## config.mk

```make
export PLATFORM = ihp-sg13g2
export DESIGN_NAME = uart_tx_arbiter
export DESIGN_NICKNAME = d
export VERILOG_FILES = /design/src/rtl/uart_tx_arbiter.sv
export SDC_FILE = /design/constraint.sdc
export NUM_CORES = 1
export LEC_CHECK = 0
export ABC_AREA = 1
export BUFFER_PORTS_ARGS = -buffer_cell sg13g2_buf_2
export CORE_MARGIN = 20
export CORE_UTILIZATION = 40
export CTS_BUF_LIST = sg13g2_buf_2 sg13g2_buf_4 sg13g2_buf_8
export DETAILED_ROUTE_END_ITERATION = 8
export HOLD_SLACK_MARGIN = 0.15
export PLACE_DENSITY = 0.75
export SYNTH_ARGS = -nofsm -noshare
export SYNTH_HDL_FRONTEND = slang
export SYNTH_SLANG_ARGS = --single-unit
```

## constraint.sdc

```tcl
create_clock -name clk -period 2.96 [get_ports clk]
set_input_delay 0.592 -clock clk [delete_from_list [all_inputs] [get_ports clk]]
set_output_delay 0.592 -clock clk [all_outputs]
set_load 0.02 [all_outputs]
```

## src/rtl/uart_tx_arbiter.sv

```systemverilog
// Two-requester arbiter for a shared UART transmitter. A granted requester keeps
// the transmitter locked across its burst until it marks a last byte or idles too long.
module uart_tx_arbiter #(
  parameter int unsigned TIMEOUT = 1024
) (
  input  logic       clk,
  input  logic       rst,
  input  logic       cpu_valid,
  input  logic [7:0] cpu_data,
  input  logic       cpu_last,
  output logic       cpu_ready,
  input  logic       dbg_valid,
  input  logic [7:0] dbg_data,
  input  logic       dbg_last,
  output logic       dbg_ready,
  output logic       tx_wr,
  output logic [7:0] tx_data,
  input  logic       tx_busy,
  output logic [1:0] grant,
  output logic       timeout_evt
);

  localparam logic [2:0] S_IDLE      = 3'd0;
  localparam logic [2:0] S_SEND      = 3'd1;
  localparam logic [2:0] S_WAIT_ACK  = 3'd2;
  localparam logic [2:0] S_WAIT_DONE = 3'd3;
  localparam logic [2:0] S_HOLD      = 3'd4;

  localparam logic [15:0] CNT_LIMIT = 16'(TIMEOUT - 1);

  logic [2:0]  state_q, state_d;
  logic [1:0]  grant_q, grant_d;
  logic        rr_q, rr_d;
  logic [15:0] cnt_q, cnt_d;
  logic        last_q, last_d;
  logic        tevt_q, tevt_d;

  logic        own_dbg;
  logic        own_valid;
  logic        own_last;
  logic [7:0]  own_data;
  logic        pick_dbg;

  assign own_dbg   = grant_q[1];
  assign own_valid = own_dbg ? dbg_valid : cpu_valid;
  assign own_last  = own_dbg ? dbg_last  : cpu_last;
  assign own_data  = own_dbg ? dbg_data  : cpu_data;

  always_comb begin
    state_d  = state_q;
    grant_d  = grant_q;
    rr_d     = rr_q;
    cnt_d    = cnt_q;
    last_d   = last_q;
    tevt_d   = 1'b0;
    pick_dbg = 1'b0;
    case (state_q)
      S_IDLE: begin
        // rr_q = 1 names DBG; it only matters when both are requesting
        pick_dbg = (cpu_valid && dbg_valid) ? rr_q : dbg_valid;
        if (!tx_busy && (cpu_valid || dbg_valid)) begin
          grant_d = pick_dbg ? 2'b10 : 2'b01;
          state_d = S_SEND;
        end
      end
      S_SEND: begin
        last_d  = own_last;
        state_d = S_WAIT_ACK;
      end
      S_WAIT_ACK: begin
        if (tx_busy) state_d = S_WAIT_DONE;
      end
      S_WAIT_DONE: begin
        if (!tx_busy) begin
          if (last_q) begin
            grant_d = 2'b00;
            rr_d    = ~own_dbg;
            state_d = S_IDLE;
          end else begin
            cnt_d   = 16'd0;
            state_d = S_HOLD;
          end
        end
      end
      S_HOLD: begin
        // A byte arriving on the limit cycle still goes out; no revoke
        if (own_valid) begin
          state_d = S_SEND;
        end else if (cnt_q == CNT_LIMIT) begin
          grant_d = 2'b00;
          rr_d    = ~own_dbg;
          tevt_d  = 1'b1;
          state_d = S_IDLE;
        end else begin
          cnt_d = cnt_q + 16'd1;
        end
      end
      default: begin
        grant_d = 2'b00;
        state_d = S_IDLE;
      end
    endcase
  end

  always_ff @(posedge clk or negedge rst) begin
    if (!rst) begin
      state_q <= S_IDLE;
      grant_q <= 2'b00;
      rr_q    <= 1'b0;
      cnt_q   <= 16'd0;
      last_q  <= 1'b0;
      tevt_q  <= 1'b0;
    end else begin
      state_q <= state_d;
      grant_q <= grant_d;
      rr_q    <= rr_d;
      cnt_q   <= cnt_d;
      last_q  <= last_d;
      tevt_q  <= tevt_d;
    end
  end

  // Strobes decode straight from state so reset silences them at once
  assign tx_wr       = (state_q == S_SEND);
  assign tx_data     = tx_wr ? own_data : 8'h00;
  assign cpu_ready   = tx_wr & grant_q[0];
  assign dbg_ready   = tx_wr & grant_q[1];
  assign grant       = grant_q;
  assign timeout_evt = tevt_q;

endmodule

```

## ihp-sg13g2_excerpts/config.mk

```make
# Some lines of ihp-sg13g2/config.mk
# The design's config.mk overrides what is set with ?=.
export DONT_USE_CELLS += \
sg13g2_lgcp_1 \
sg13g2_sighold \
sg13g2_slgcp_1 \
sg13g2_dfrbp_2
export IO_PLACER_V ?= Metal2
export IO_PLACER_H ?= Metal3
export CORE_MARGIN ?= 17.5
export PLACE_DENSITY ?= 0.65
export MIN_ROUTING_LAYER    ?= Metal2
export MAX_ROUTING_LAYER    ?= Metal5
```

## ihp-sg13g2_excerpts/tech.lef

```lef
# Some lines of ihp-sg13g2/lef/sg13g2_tech.lef
LAYER Metal2
  TYPE ROUTING ;
  DIRECTION VERTICAL ;
  PITCH 0.48 ;
  WIDTH 0.20 ;
END Metal2
LAYER Metal3
  TYPE ROUTING ;
  DIRECTION HORIZONTAL ;
  PITCH 0.42 ;
  WIDTH 0.20 ;
END Metal3
LAYER Metal4
  TYPE ROUTING ;
  DIRECTION VERTICAL ;
  PITCH 0.48 ;
  WIDTH 0.20 ;
END Metal4
LAYER Metal5
  TYPE ROUTING ;
  DIRECTION HORIZONTAL ;
  PITCH 0.42 ;
  WIDTH 0.20 ;
END Metal5
# Some lines of ihp-sg13g2/lef/sg13g2_stdcell.lef
SITE CoreSite
  CLASS CORE ;
  SIZE 0.48 BY 3.78 ;
END CoreSite
```

## ihp-sg13g2_excerpts/setRC.tcl

```tcl
# Some lines of ihp-sg13g2/setRC.tcl
# Resistance in kohm and capacitance in pF, per um of wire. Final timing uses extracted values instead.
set_layer_rc -layer Metal2 -resistance 2.53519E-03 -capacitance 1.69121E-04
set_layer_rc -layer Metal3 -resistance 1.54329E-03 -capacitance 1.82832E-04
set_layer_rc -layer Metal4 -resistance 6.31424E-04 -capacitance 1.66454E-04
set_layer_rc -layer Metal5 -resistance 6.84051E-04 -capacitance 8.57431E-05
set_wire_rc -signal -resistance 2.07259E-03 -capacitance 1.73072E-04
set_wire_rc -clock -resistance 2.48603E-03 -capacitance 1.44812E-04
```

## ihp-sg13g2_excerpts/cells.lib

```liberty
/* Parts of the Liberty data used for synthesis and timing (excerpt, values as in the source).
   Cells: for some kinds of gate, the type with the most total area after synthesis of run 1. It
   also covers part of the worst setup path after layout of run 1. Some of that path's arcs have
   their delay table, with only the index points near the path's slews and loads. Of an arc's
   conditions, only those that set its delay on the path are kept. Further tables are examples, with
   their first few index points only. Other cells, attributes and tables are omitted. */
/* ihp-sg13g2/lib/sg13g2_stdcell_typ_1p20V_25C.lib */
library (sg13g2_stdcell_typ_1p20V_25C) {
  delay_model : table_lookup;
  capacitive_load_unit (1,pf);
  leakage_power_unit : "1pW";
  time_unit : "1ns";
  voltage_unit : "1V";
  nom_temperature : 25;
  nom_voltage : 1.2;
  operating_conditions (sg13g2_stdcell_typ_1p20V_25C) {
    process : 1;
    temperature : 25;
    voltage : 1.2;
  }
  power_lut_template (POWER_7x7ds1) {
    variable_1 : input_transition_time;
    variable_2 : total_output_net_capacitance;
  }
  lu_table_template (TIMING_DELAY_7x7ds1) {
    variable_1 : input_net_transition;
    variable_2 : total_output_net_capacitance;
  }
  power_lut_template (passive_POWER_7x1ds1) {
    variable_1 : input_transition_time;
  }
  cell (sg13g2_a21oi_1) {
    area : 9.072;
    cell_leakage_power : 114.477;
    pin (Y) {
      direction : "output";
      function : "!((A1*A2)+B1)";
      timing () {
        related_pin : "B1";
        timing_sense : negative_unate;
        timing_type : combinational;
        when : "(A1 * !A2)";
        cell_rise (TIMING_DELAY_7x7ds1) {
          index_1 ("0.0186, 0.0966, 0.174");
          index_2 ("0.001, 0.0234");
          values ( \
            "0.0442518, 0.177882", \
            "0.0714742, 0.213119", \
            "0.0880628, 0.246723" \
          );
        }
      }
    }
    pin (A1) {
      direction : "input";
      capacitance : 0.00301392;
    }
    pin (A2) {
      direction : "input";
      capacitance : 0.00304949;
    }
    pin (B1) {
      direction : "input";
      capacitance : 0.00287829;
    }
  }
  cell (sg13g2_buf_1) {
    area : 7.2576;
    pin (X) {
      direction : "output";
      function : "A";
      timing () {
        related_pin : "A";
        timing_sense : positive_unate;
        timing_type : combinational;
        cell_fall (TIMING_DELAY_7x7ds1) {
          index_1 ("0.0186, 0.0966");
          index_2 ("0.0234, 0.039, 0.0648");
          values ( \
            "0.107891, 0.142774, 0.200168", \
            "0.142136, 0.177085, 0.234525" \
          );
        }
      }
    }
    pin (A) {
      direction : "input";
      capacitance : 0.00226339;
    }
  }
  cell (sg13g2_dfrbpq_1) {
    area : 48.9888;
    cell_leakage_power : 510.516;
    pin (Q) {
      direction : "output";
      function : "IQ";
      timing () {
        related_pin : "CLK";
        timing_sense : non_unate;
        timing_type : rising_edge;
        cell_rise (TIMING_DELAY_7x7ds1) {
          index_1 ("0.0186, 0.0966, 0.174");
          index_2 ("0.001, 0.0234");
          values ( \
            "0.156312, 0.221556", \
            "0.193883, 0.259702", \
            "0.219552, 0.28525" \
          );
        }
      }
    }
    pin (CLK) {
      direction : "input";
      capacitance : 0.00276968;
      internal_power () {
        rise_power (passive_POWER_7x1ds1) {
          index_1 ("0.0186, 0.0966");
          values ( \
            "0.0110468, 0.0106605" \
          );
        }
      }
    }
    pin (D) {
      direction : "input";
      capacitance : 0.00141962;
    }
    pin (RESET_B) {
      direction : "input";
      capacitance : 0.00508666;
    }
    ff (IQ,IQN) {
      clear : "RESET_B'";
      clocked_on : "CLK";
      next_state : "D";
    }
  }
  cell (sg13g2_inv_1) {
    area : 5.4432;
    pin (Y) {
      direction : "output";
      function : "!(A)";
      timing () {
        related_pin : "A";
        timing_sense : negative_unate;
        timing_type : combinational;
        cell_fall (TIMING_DELAY_7x7ds1) {
          index_1 ("0.0186, 0.0966, 0.174, 0.3294, 0.6408");
          index_2 ("0.001, 0.0234, 0.039");
          values ( \
            "0.0198838, 0.0721482, 0.106608", \
            "0.0396842, 0.11785, 0.155482", \
            "0.0504068, 0.151895, 0.196172", \
            "0.0639681, 0.20284, 0.259958", \
            "0.0825663, 0.278092, 0.355484" \
          );
        }
      }
    }
    pin (A) {
      direction : "input";
      capacitance : 0.00286745;
    }
  }
  cell (sg13g2_nand2_1) {
    area : 7.2576;
    cell_leakage_power : 81.2456;
    pin (Y) {
      direction : "output";
      function : "!(A*B)";
      internal_power () {
        related_pin : "B";
        rise_power (POWER_7x7ds1) {
          index_1 ("0.0186, 0.0966");
          index_2 ("0.001, 0.0234");
          values ( \
            "0.00191815, 0.00206323", \
            "0.00176814, 0.00192937" \
          );
        }
      }
    }
    pin (A) {
      direction : "input";
      capacitance : 0.00288593;
    }
    pin (B) {
      direction : "input";
      capacitance : 0.00297812;
    }
  }
  cell (sg13g2_nor3_1) {
    area : 9.072;
    pin (Y) {
      direction : "output";
      function : "!(A+B+C)";
      timing () {
        related_pin : "C";
        timing_sense : negative_unate;
        timing_type : combinational;
        cell_rise (TIMING_DELAY_7x7ds1) {
          index_1 ("0.0186, 0.0966, 0.174");
          index_2 ("0.001, 0.0234");
          values ( \
            "0.05497, 0.255903", \
            "0.079928, 0.28532", \
            "0.0963977, 0.315647" \
          );
        }
      }
    }
    pin (A) {
      direction : "input";
      capacitance : 0.00301098;
    }
    pin (B) {
      direction : "input";
      capacitance : 0.00302226;
    }
    pin (C) {
      direction : "input";
      capacitance : 0.00289876;
    }
  }
}
```

Cells and area after synthesis of run 1, for the excerpt's cell types:

Cells by type
* dfrbpq_1: count 24, area 1175.7 um^2
* nand2_1: count 35, area 254.0 um^2
* a21oi_1: count 24, area 217.7 um^2
* inv_1: count 28, area 152.4 um^2
* nor3_1: count 7, area 63.5 um^2
* buf_1: count 3, area 21.8 um^2
* other types (13): count 69, area 636.9 um^2
* total: count 190, area 2522.0 um^2

Cell delays on the worst setup path of the routed design of run 1:

Extracted parasitics: loads include the wires, and delays are computed at the effective capacitance, not at the whole load.

* kind: flip-flop to output port
* clock arrival at the launching flip-flop: 0.1949 ns

Arc by arc
* dfrbpq_1: timing arc CLK -> Q, edge in and out rise -> rise, wire delay to the input 0.0000 ns, input transition 0.0470 ns, load capacitance 0.0122 pF, cell delay 0.2026 ns, output arrival 0.3975 ns
* inv_1: timing arc A -> Y, edge in and out rise -> fall, wire delay to the input 0.0001 ns, input transition 0.0584 ns, load capacitance 0.0100 pF, cell delay 0.0563 ns, output arrival 0.4539 ns
* nor3_1: timing arc C -> Y, edge in and out fall -> rise, wire delay to the input 0.0001 ns, input transition 0.0432 ns, load capacitance 0.0216 pF, cell delay 0.2491 ns, output arrival 0.7030 ns
* inv_1: timing arc A -> Y, edge in and out rise -> fall, wire delay to the input 0.0002 ns, input transition 0.2972 ns, load capacitance 0.0104 pF, cell delay 0.1161 ns, output arrival 0.8193 ns
* buf_1: timing arc A -> X, edge in and out fall -> fall, wire delay to the input 0.0000 ns, input transition 0.0863 ns, load capacitance 0.0327 pF, cell delay 0.1582 ns, output arrival 0.9776 ns
* a21oi_1: timing arc B1 -> Y, edge in and out fall -> rise, wire delay to the input 0.0005 ns, input transition 0.1070 ns, load capacitance 0.0048 pF, cell delay 0.0978 ns, output arrival 1.0759 ns
* buf_2: timing arc A -> X, edge in and out rise -> rise, wire delay to the input 0.0000 ns, input transition 0.0778 ns, load capacitance 0.0235 pF, cell delay 0.1192 ns, output arrival 1.1952 ns

* arrival time: 1.1955 ns
* data required time: 2.3680 ns
* setup slack: 1.1725 ns

==> results of run 1 <==
-- power by group through the flow --
stage          Clock (mW)  Combinational [mW]  Sequential (mW)
2_1_floorplan           0               0.231            0.582
3_3_place_gp            0               0.319            0.586
3_5_place_dp            0               0.324            0.587
4_1_cts             0.136               0.328            0.581
5_1_grt             0.150               0.369            0.587
6_report            0.131               0.327            0.581
-- routing by layer --
layer | part of all wire, % | wire [um]
Metal3 | 49 | 2380
Metal5 | 0 | 0
Metal2 | 50 | 2400
Metal4 | 1.2 | 56
-- through the flow --
stage | hold WS (ns) | instances
2_1_floorplan | 0.270 | 190
3_3_place_gp | 0.284 | 230
3_5_place_dp | 0.296 | 230
4_1_cts | 0.310 | 235
5_1_grt | 0.327 | 235
6_report | 0.307 | 235
-- synth_stat cells (all sizes together) --
library cell  instances
a21oi                24
buf                   4
dfrbpq               24
inv                  28
nand2                38
nand2b                3
nand3                11
nand3b                1
nand4                 3
nor2                 27
nor2b                 3
nor3                  9
nor4                  1
o21ai                13
or2                   1
-- flip-flops by register name, summed over array words and instances, names as in the netlist --
signal,flops
cnt_q,16
state_q,3
grant,2
last_q,1
rr_q,1
timeout_evt,1
-- cells by family (layout without fill, tap and decap cells) --
family	after synthesis	after routing	share of synthesized area [%]
AO/OA/AOI/OAI	37	37	13.3
buffers and inverters	32	77	7.84
flip-flops	24	24	46.6
AND/OR/NAND/NOR	97	97	32.2
-- worst min path at each step --
stage / end / cells past startpoint
3_5_place_dp: cnt_q[5] / 2
5_1_grt: rr_q / 2
3_3_place_gp: rr_q / 2
2_1_floorplan: rr_q / 2
4_1_cts: cnt_q[5] / 2
6_report: cnt_q[5] / 2
-- final cells by class --
type / count / area [um2] / area share, %
flip-flops and latches: 24 / 1180 / 40.1
multi-input cells: 134 / 1150 / 39.1
inverters: 28 / 152 / 5.19
clock buffers: 5 / 72.6 / 2.47
repair buffers: 44 / 385 / 13.1
-- worst max-delay path, stage by stage (launching register included) --
cell	delay (ns)
dfrbpq_1	0.20
inv_1	0.06
nor3_1	0.25
inv_1	0.12
buf_1	0.16
a21oi_1	0.10
buf_2	0.12
==> out/metrics.cfg, run 1 <==
[logic_synthesis]
syn-num-nets = 213
synth_cells = 190
netlist_area_um2 = 2520
synth_top_cell_by_area = dfrbpq_1
yosys.cell_types.count = 19
syn_avg_cell_area_um2 = 13.3
synth_warnings = 1
yosys-top-cells-area = dfrbpq_1 (47%), nand2_1 (10%), a21oi_1 (8.6%)
synth_top_area_share_pct = 46.6
ys_ff_latch = 24
seq_area_frac_synth_pct = 46.6

[grt]
grt_pass1_wl_um = 7850
grt-busiest-layer = Metal2
grt_pass1_vias = 1267
antenna_found_initial = 0
metal2_usage_pct = 12.0
grt_overflow_total = 0
grt_max_degree = 9
metal3_usage_pct = 8.32
grtUsagemetal4_pct = 0
grt_usage_pct = 4.97

[layout]
drive_gt1_share_pct = 21.3
fin_util_pct = 49.0
final_cell_area_um2 = 2930
antenna_cells = 0
nFillCells = 359
fin_nets = 260
final_cell_mix = buf_2 (36), nand2_1 (35), inv_1 (28)
syn_to_final_growth_pct = 16.3
final_common_cell = buf_2

[place]
place_area_um2 = 2860
hpwl_um = 3950
dpl_worst_slack_ns = 1.26
portBuffers = 36
gp_congestion = 0.539

[setup_path]
endpoint = tx_data[1]
regToRegEndpoint = cnt_q[14]
crit_arrival_ns = 1.20
path_max_fanout = 8
rr_worst_depth = 11
critPathLaunch = state_q[0]
cp-end-kind = primary output
critical_path_required_ns = 2.37
critical_path_class = reg -> out
r2r-start = cnt_q[1]
start_kind = flop
rrSetupSlack_ns = 1.40

[power]
max-vdd-ir-drop_mv = 3.25
clockPowerShare_pct = 12.6
seqPwrFrac_pct = 55.9
p_leak_nw = 204
cell_internal_pwr_mw = 0.727
combPwrFrac_pct = 31.5
total_power_mw = 1.04
cellPowerDensity_nw_per_um2 = 354
switching_share_pct = 30.0
p_sw_mw = 0.312

[clock_network]
cts_hold_buf = 0
cts_buffer_depth = 2
cts_made_buffers = 5
root_buffer = buf_4
cts_resized = 0
clk_latency_ns = 0.19
cts_setup_buffers = 0
cts_tree = done
h-tree-depth = 2
clock-sinks = 24
cts.clk_slew.worst_paths_ns = 0.05

[timing]
maxSlewHeadroom_pct = 88.0
fmax_mhz = 559
setup_ws_ns = 1.17
hold_violations = 0
fin_skew_ns = 0.00580
period_needed_ns = 1.79
setup_tns_ns = 0
drv_fanout = 0
setup_viol = 0
rsz0062_at_grt = false
post-route-period-util_pct = 60.4
tightestPinTransition_ns = 0.302
drv_slew = 0

[route]
ant_nets = 0
wl_per_cell_um = 20.6
drt_first_iter_violations = 73
first_pass_iters = 4
remaining_drc_errors = 0
vias_per_cell = 5.55
vias = 1304
wl_um = 4840

[die]
start_util_pct = 42.1
rows = 20
dieArea_um2 = 14300
boundaryPins = 37
fp.dieW_um = 119
floorplan.tapcells = 0
die_y_um = 119
core_um2 = 5990

[hold_path]
min_from = cnt_q[5]
min_path_type = reg -> reg

[job]
cap_violations = 0

[status]
outcome = completed

Power figures use the tool's default switching activity.
==> run 2: changes to the inputs <==
- clock period: 2.96 -> 1.8 ns (I/O delays scaled with it)
==> run 2 against run 1 <==
  * Via count grew 0.31%
  * Sequential power grew 65%
  * Clock skew shrank 0.0021 ns
  * Largest cell class unchanged
  * Largest power group unchanged
  * Global-route usage shrank 0.15 points
  * Hold slack lost 0.011 ns
==> out/metrics.cfg, run 2 (synthesis results as in run 1) <==
[status]
outcome = completed

[timing]
rsz0062_at_grt = false
drv_slew = 0  ; unchanged
post-route-period-util_pct = 80.6
setup_tns_ns = 0  ; unchanged
tightestPinTransition_ns = 0.316  ; +0.0140 ns
setup_viol = 0  ; unchanged
fin_skew_ns = 0.00371  ; -0.00209 ns
period_needed_ns = 1.45
timing.hold.ws_ns = 0.296  ; -0.0113 ns
maxSlewHeadroom_pct = 87.4  ; -0.56 points
hold_violations = 0  ; unchanged
fmax_mhz = 689
drv_fanout = 0  ; unchanged

[setup_path]
r2r-start = state_q[2]
path_max_fanout = 7  ; -1
path_common_cell = nor3_1
regToRegEndpoint = cnt_q[2]
critical_path_class = reg -> reg
cp-end-kind = flop
critical_path_required_ns = 1.86  ; -0.51 ns
crit_slowest_cell = nor3_1
rr_worst_depth = 9  ; -2
rrSetupSlack_ns = 0.35  ; -1.05 ns
cp_slowest_stage_delay_ns = 0.27  ; +0.02 ns
crit_arrival_ns = 1.51  ; +0.31 ns
cp_cell_sequence = inv_1 > nor3_1 > a21oi_1 > nor2_2 > nand2_2 > buf_1 > nor3_1 > nor2_1 > nor3_1
start_kind = flop

[route]
wl_metal2_um = 2340  ; -2.3%
wl_um = 4770  ; -1.4%
wl_metal3_um = 2360  ; -1.1%
metal4_length_um = 72  ; +29%
wl_per_cell_um = 20.2  ; -1.8%
remaining_drc_errors = 0  ; unchanged
drt_first_iter_violations = 60  ; -18%
first_pass_iters = 4  ; unchanged
vias = 1308  ; +0.31%
vias_per_cell = 5.54  ; -0.12%
ant_nets = 0  ; unchanged

[job]
cap_violations = 0  ; unchanged

[hold_path]
min_from = rr_q
min_path_cells = 2  ; unchanged
hold_end = rr_q
min_path_type = reg -> reg

[clock_network]
root_buffer = buf_4
cts.clk_slew.worst_paths_ns = 0.04  ; about the same
cts_made_buffers = 5  ; unchanged
cts_resized = 0  ; unchanged
cts_hold_buf = 0  ; unchanged
clk_latency_ns = 0.19  ; about the same
h-tree-depth = 2  ; unchanged
cts_setup_buffers = 0  ; unchanged
cts_tree = done
cts_buffer_depth = 2  ; unchanged
clock-sinks = 24  ; unchanged

[place]
hpwl_um = 3960  ; +0.26%
portBuffers = 36  ; unchanged
gp_congestion = 0.542  ; +0.61%

[die]
die_y_um = 119  ; unchanged
start_util_pct = 42.1  ; unchanged
fp.dieW_um = 119  ; unchanged
floorplan.tapcells = 0  ; unchanged
rows = 20  ; unchanged
core_um2 = 5990  ; unchanged
dieArea_um2 = 14300  ; unchanged
boundaryPins = 37  ; unchanged

[power]
seqPwrFrac_pct = 56.3  ; +0.4 points
clockPowerShare_pct = 12.2  ; -0.4 points
max-vdd-ir-drop_mv = 5.55  ; +71%
p_sw_mw = 0.498  ; +60%
switching_share_pct = 29.3  ; -0.66 points
p_leak_nw = 200  ; -1.9%
combPwrFrac_pct = 31.5  ; about the same
cell_internal_pwr_mw = 1.20  ; +65%
cellPowerDensity_nw_per_um2 = 577  ; +63%

[layout]
fin_util_pct = 49.1  ; +0.12 points
multiInputGateArea_um2 = 1150  ; unchanged
top_register = cnt_q
nFillCells = 368  ; +2.5%
syn_to_final_growth_pct = 16.6
antenna_cells = 0  ; unchanged
final_common_cell = buf_2
drive_gt1_share_pct = 21.2  ; -0.090 points
largest_reg_flops = 16  ; unchanged
fin_nets = 261  ; +0.38%
final_cell_mix = buf_2 (36), nand2_1 (35), inv_1 (28)
ff_latch_area_um2 = 1180  ; unchanged

[grt]
grt_pass1_wl_um = 7670  ; -2.3%
grt_overflow_total = 0  ; unchanged
grt_max_degree = 9  ; unchanged
antenna_found_initial = 0  ; unchanged
grt_pass1_vias = 1294  ; +2.1%
grt_usage_pct = 4.82  ; -0.15 points

==> run 2: changes by cell type in the layout (fill, tap and decap cells not counted) <==
cell,before,now
buf_1,8,9
==> run 2: power groups by stage <==
stage               Clock (mW)  Sequential [mW]  Combinational [mW]
finish                   0.207            0.956               0.534
global route             0.233            0.967               0.609
CTS                      0.214            0.957               0.539
detailed placement           0            0.965               0.535
global placement             0            0.962               0.531
floorplan                    0            0.957               0.380
==> run 2: area by class of cell <==
cell class / count / area share [%]
Multi-Input combinational cell: 134 / 39.1
Timing Repair Buffer: 45 / 13.3
Inverter: 28 / 5.18
Sequential cell: 24 / 40.0
Clock buffer: 5 / 2.47
==> run 2: worst max-delay path, delay by kind of cell (launching register included) <==
family,cells,cell delay (ns)
buffers and inverters,2,0.21
AOI/OAI and AO/OA,1,0.12
DFF,1,0.19
and+or+nand+nor,6,0.80
==> run 2: per-layer routing <==
| metal | global-route usage (%) | up-vias | part of all wire (%) |
|---|---|---|---|
| Metal2 | 11.6 | 567 | 49 |
| Metal3 | 8.07 | 12 | 49 |
| Metal4 | 0 | 0 | 1.5 |
| Metal5 | 0 | - | 0 |
| Metal1 | - | 729 | - |
==> run 2: through the flow <==
| stage | instance area, um2 | setup WS [ns] | power [mW] | cells |
|---|---|---|---|---|
| after floorplan | 2520 | 0.412 | 1.34 | 190 |
| after global placement | 2870 | 0.365 | 1.49 | 231 |
| after detailed placement | 2870 | 0.347 | 1.50 | 231 |
| after CTS | 2940 | 0.337 | 1.71 | 236 |
| after global routing | 2940 | 0.145 | 1.81 | 236 |
| final | 2940 | 0.349 | 1.70 | 236 |
==> run 2: worst max-delay path by stage <==
stage	from	end	slack [ns]	depth (start not counted)
after global routing	state_q[2]	cnt_q[2]	0.14	9
after detailed placement	cpu_valid	cnt_q[2]	0.35	11
final	state_q[2]	cnt_q[2]	0.35	9
after global placement	cnt_q[2]	cnt_q[1]	0.37	9
after floorplan	state_q[0]	tx_data[0]	0.41	4
after CTS	cnt_q[1]	cnt_q[1]	0.34	9
==> run 3: changes to the inputs <==
- PLACE_DENSITY: 0.75 -> 0.77
- clock period: 1.8 -> 1.2 ns (I/O delays scaled with it)
==> run 3 against run 2 <==
  * The run now ends with setup timing unresolved
  * Sequential cell count stayed put
  * Final area up 20%
  * Final cell count is 15% higher
==> out/metrics.cfg, run 3 (synthesis results as in run 1) <==
[timing]
period_needed_ns = 1.31  ; -0.139 ns
rsz0062_at_grt = true
fmax_mhz = 763  ; +11%
post-route-period-util_pct = 109  ; +29 points
setup_tns_ns = -0.795  ; -0.795 ns
setup_ws_ns = -0.111  ; -0.461 ns
hold_violations = 0  ; unchanged
tightestPinTransition_ns = 0.264  ; -0.0521 ns
setup_viol = 13  ; +13
maxSlewHeadroom_pct = 89.5  ; +2.1 points
drv_slew = 0  ; unchanged
timing.hold.ws_ns = 0.272  ; -0.0238 ns
fin_skew_ns = 0.00748  ; +0.00377 ns
drv_fanout = 0  ; unchanged

[hold_path]
hold_end = state_q[0]
min_path_type = in -> reg
min_path_cells = 3  ; +1
min_from = tx_busy

[status]
violations = setup timing
outcome = complete, but fails checks

[route]
remaining_drc_errors = 0  ; unchanged
wl_um = 5530  ; +16%
wl_per_cell_um = 20.3  ; +0.45%
first_pass_iters = 4  ; unchanged
vias_per_cell = 5.42  ; -2.2%
drt_first_iter_violations = 54  ; -10%
ant_nets = 0  ; unchanged
vias = 1474  ; +13%

[setup_path]
crit_arrival_ns = 1.38  ; -0.13 ns
rr_worst_depth = 12  ; +3
start_kind = flop
r2r-start = cnt_q[0]
rrSetupSlack_ns = -0.11  ; -0.46 ns
regToRegEndpoint = cnt_q[12]
critical_path_class = reg -> reg
cp-end-kind = flop
path_max_fanout = 2  ; -5
critical_path_required_ns = 1.27  ; -0.59 ns

[grt]
grt_overflow_total = 0  ; unchanged
grt_pass1_wl_um = 8140  ; +6.2%
grt_usage_pct = 5.03  ; +0.22 points
antenna_found_initial = 0  ; unchanged
grt_max_degree = 9  ; unchanged
grt_pass1_vias = 1446  ; +12%

[power]
cellPowerDensity_nw_per_um2 = 839  ; +45%
p_leak_nw = 175  ; -13%
total_power_mw = 2.97  ; +75%
max-vdd-ir-drop_mv = 8.38  ; +51%

[layout]
fin_nets = 297  ; +14%
antenna_cells = 0  ; unchanged
final_common_cell = buf_2
syn_to_final_growth_pct = 40.3
top_register = cnt_q
drive_gt1_share_pct = 37.5  ; +16 points
final_cell_mix = buf_2 (40), buf_1 (32), nand2_1 (29)
largest_reg_flops = 16  ; unchanged

[place]
hpwl_um = 4080  ; +2.9%
gp_congestion = 0.541  ; -0.17%
portBuffers = 36  ; unchanged
dpl_worst_slack_ns = -0.0689  ; -0.416 ns

[clock_network]
cts_buffer_depth = 2  ; unchanged
cts_made_buffers = 5  ; unchanged
clk_latency_ns = 0.19  ; about the same
h-tree-depth = 2  ; unchanged
clock-sinks = 24  ; unchanged
root_buffer = buf_4
cts_tree = done
cts.clk_slew.worst_paths_ns = 0.05  ; about the same
cts_hold_buf = 0  ; unchanged

[die]
floorplan.tapcells = 0  ; unchanged
core_um2 = 5990  ; unchanged
dieArea_um2 = 14300  ; unchanged
die_y_um = 119  ; unchanged
rows = 20  ; unchanged
fp.dieW_um = 119  ; unchanged
boundaryPins = 37  ; unchanged
start_util_pct = 42.1  ; unchanged

[job]
cap_violations = 0  ; unchanged

-- run 3: area by class of cell --
type | count | area, um2
Multi-Input combinational cell | 134 | 1300
Sequential cell | 24 | 1180
Inverter | 28 | 174
Clock buffer | 5 | 72.6
Timing Repair Buffer | 81 | 807
Fill cell | 332 | 2450
-- run 3: critical path: stages, from the launching register on --
cell	delay, ns
dfrbpq_2	0.20
nand2_2	0.05
nor2_2	0.06
nand3_1	0.11
buf_1	0.10
buf_2	0.08
nor2_2	0.07
nand2_2	0.07
nor2_2	0.08
nand3_1	0.13
nor3_2	0.13
nor2_1	0.05
nor2_1	0.05
-- run 3: how the worst max path moves through the flow --
stage | startpoint | cells after the start | endpoint | slack [ns]
3_5_place_dp | dbg_valid | 11 | cnt_q[2] | -0.07
4_1_cts | state_q[2] | 10 | cnt_q[2] | -0.01
6_report | cnt_q[0] | 12 | cnt_q[12] | -0.11
3_3_place_gp | cpu_valid | 11 | cnt_q[2] | -0.04
2_1_floorplan | cnt_q[1] | 9 | cnt_q[15] | 0.06
5_1_grt | cnt_q[0] | 12 | cnt_q[12] | -0.20
-- run 3: metrics by stage --
stage,util (%),area (um2),instances
floorplan,-,2530,190
global placement,51.1,3060,253
detailed placement,51.1,3060,253
CTS,53.6,3210,263
global route,59.1,3540,272
finish,59.1,3540,272
-- run 3: power by group --
group | switching [mW] | total, mW | internal, mW
sequential | 0.0812 | 1.45 | 1.36
combinational | 0.656 | 1.20 | 0.544
clock | 0.167 | 0.321 | 0.154
-- run 3: routing by layer --
metal / track usage [%] / share of wire (%) / up-vias / wire [um]
Metal1: - / - / 797 / -
Metal2: 11.3 / 50 / 651 / 2770
Metal3: 9.11 / 48 / 26 / 2630
Metal4: 0 / 2.2 / 0 / 123
Metal5: 0 / 0 / - / 0
-- run 3: repair_timing --
item                                    in CTS  in global routing
cloned                                       0                  0
endpoints found under the setup margin      19                 31
pin swaps                                    1                 18
resized for setup                           11                 51
setup buffers                                5                 12
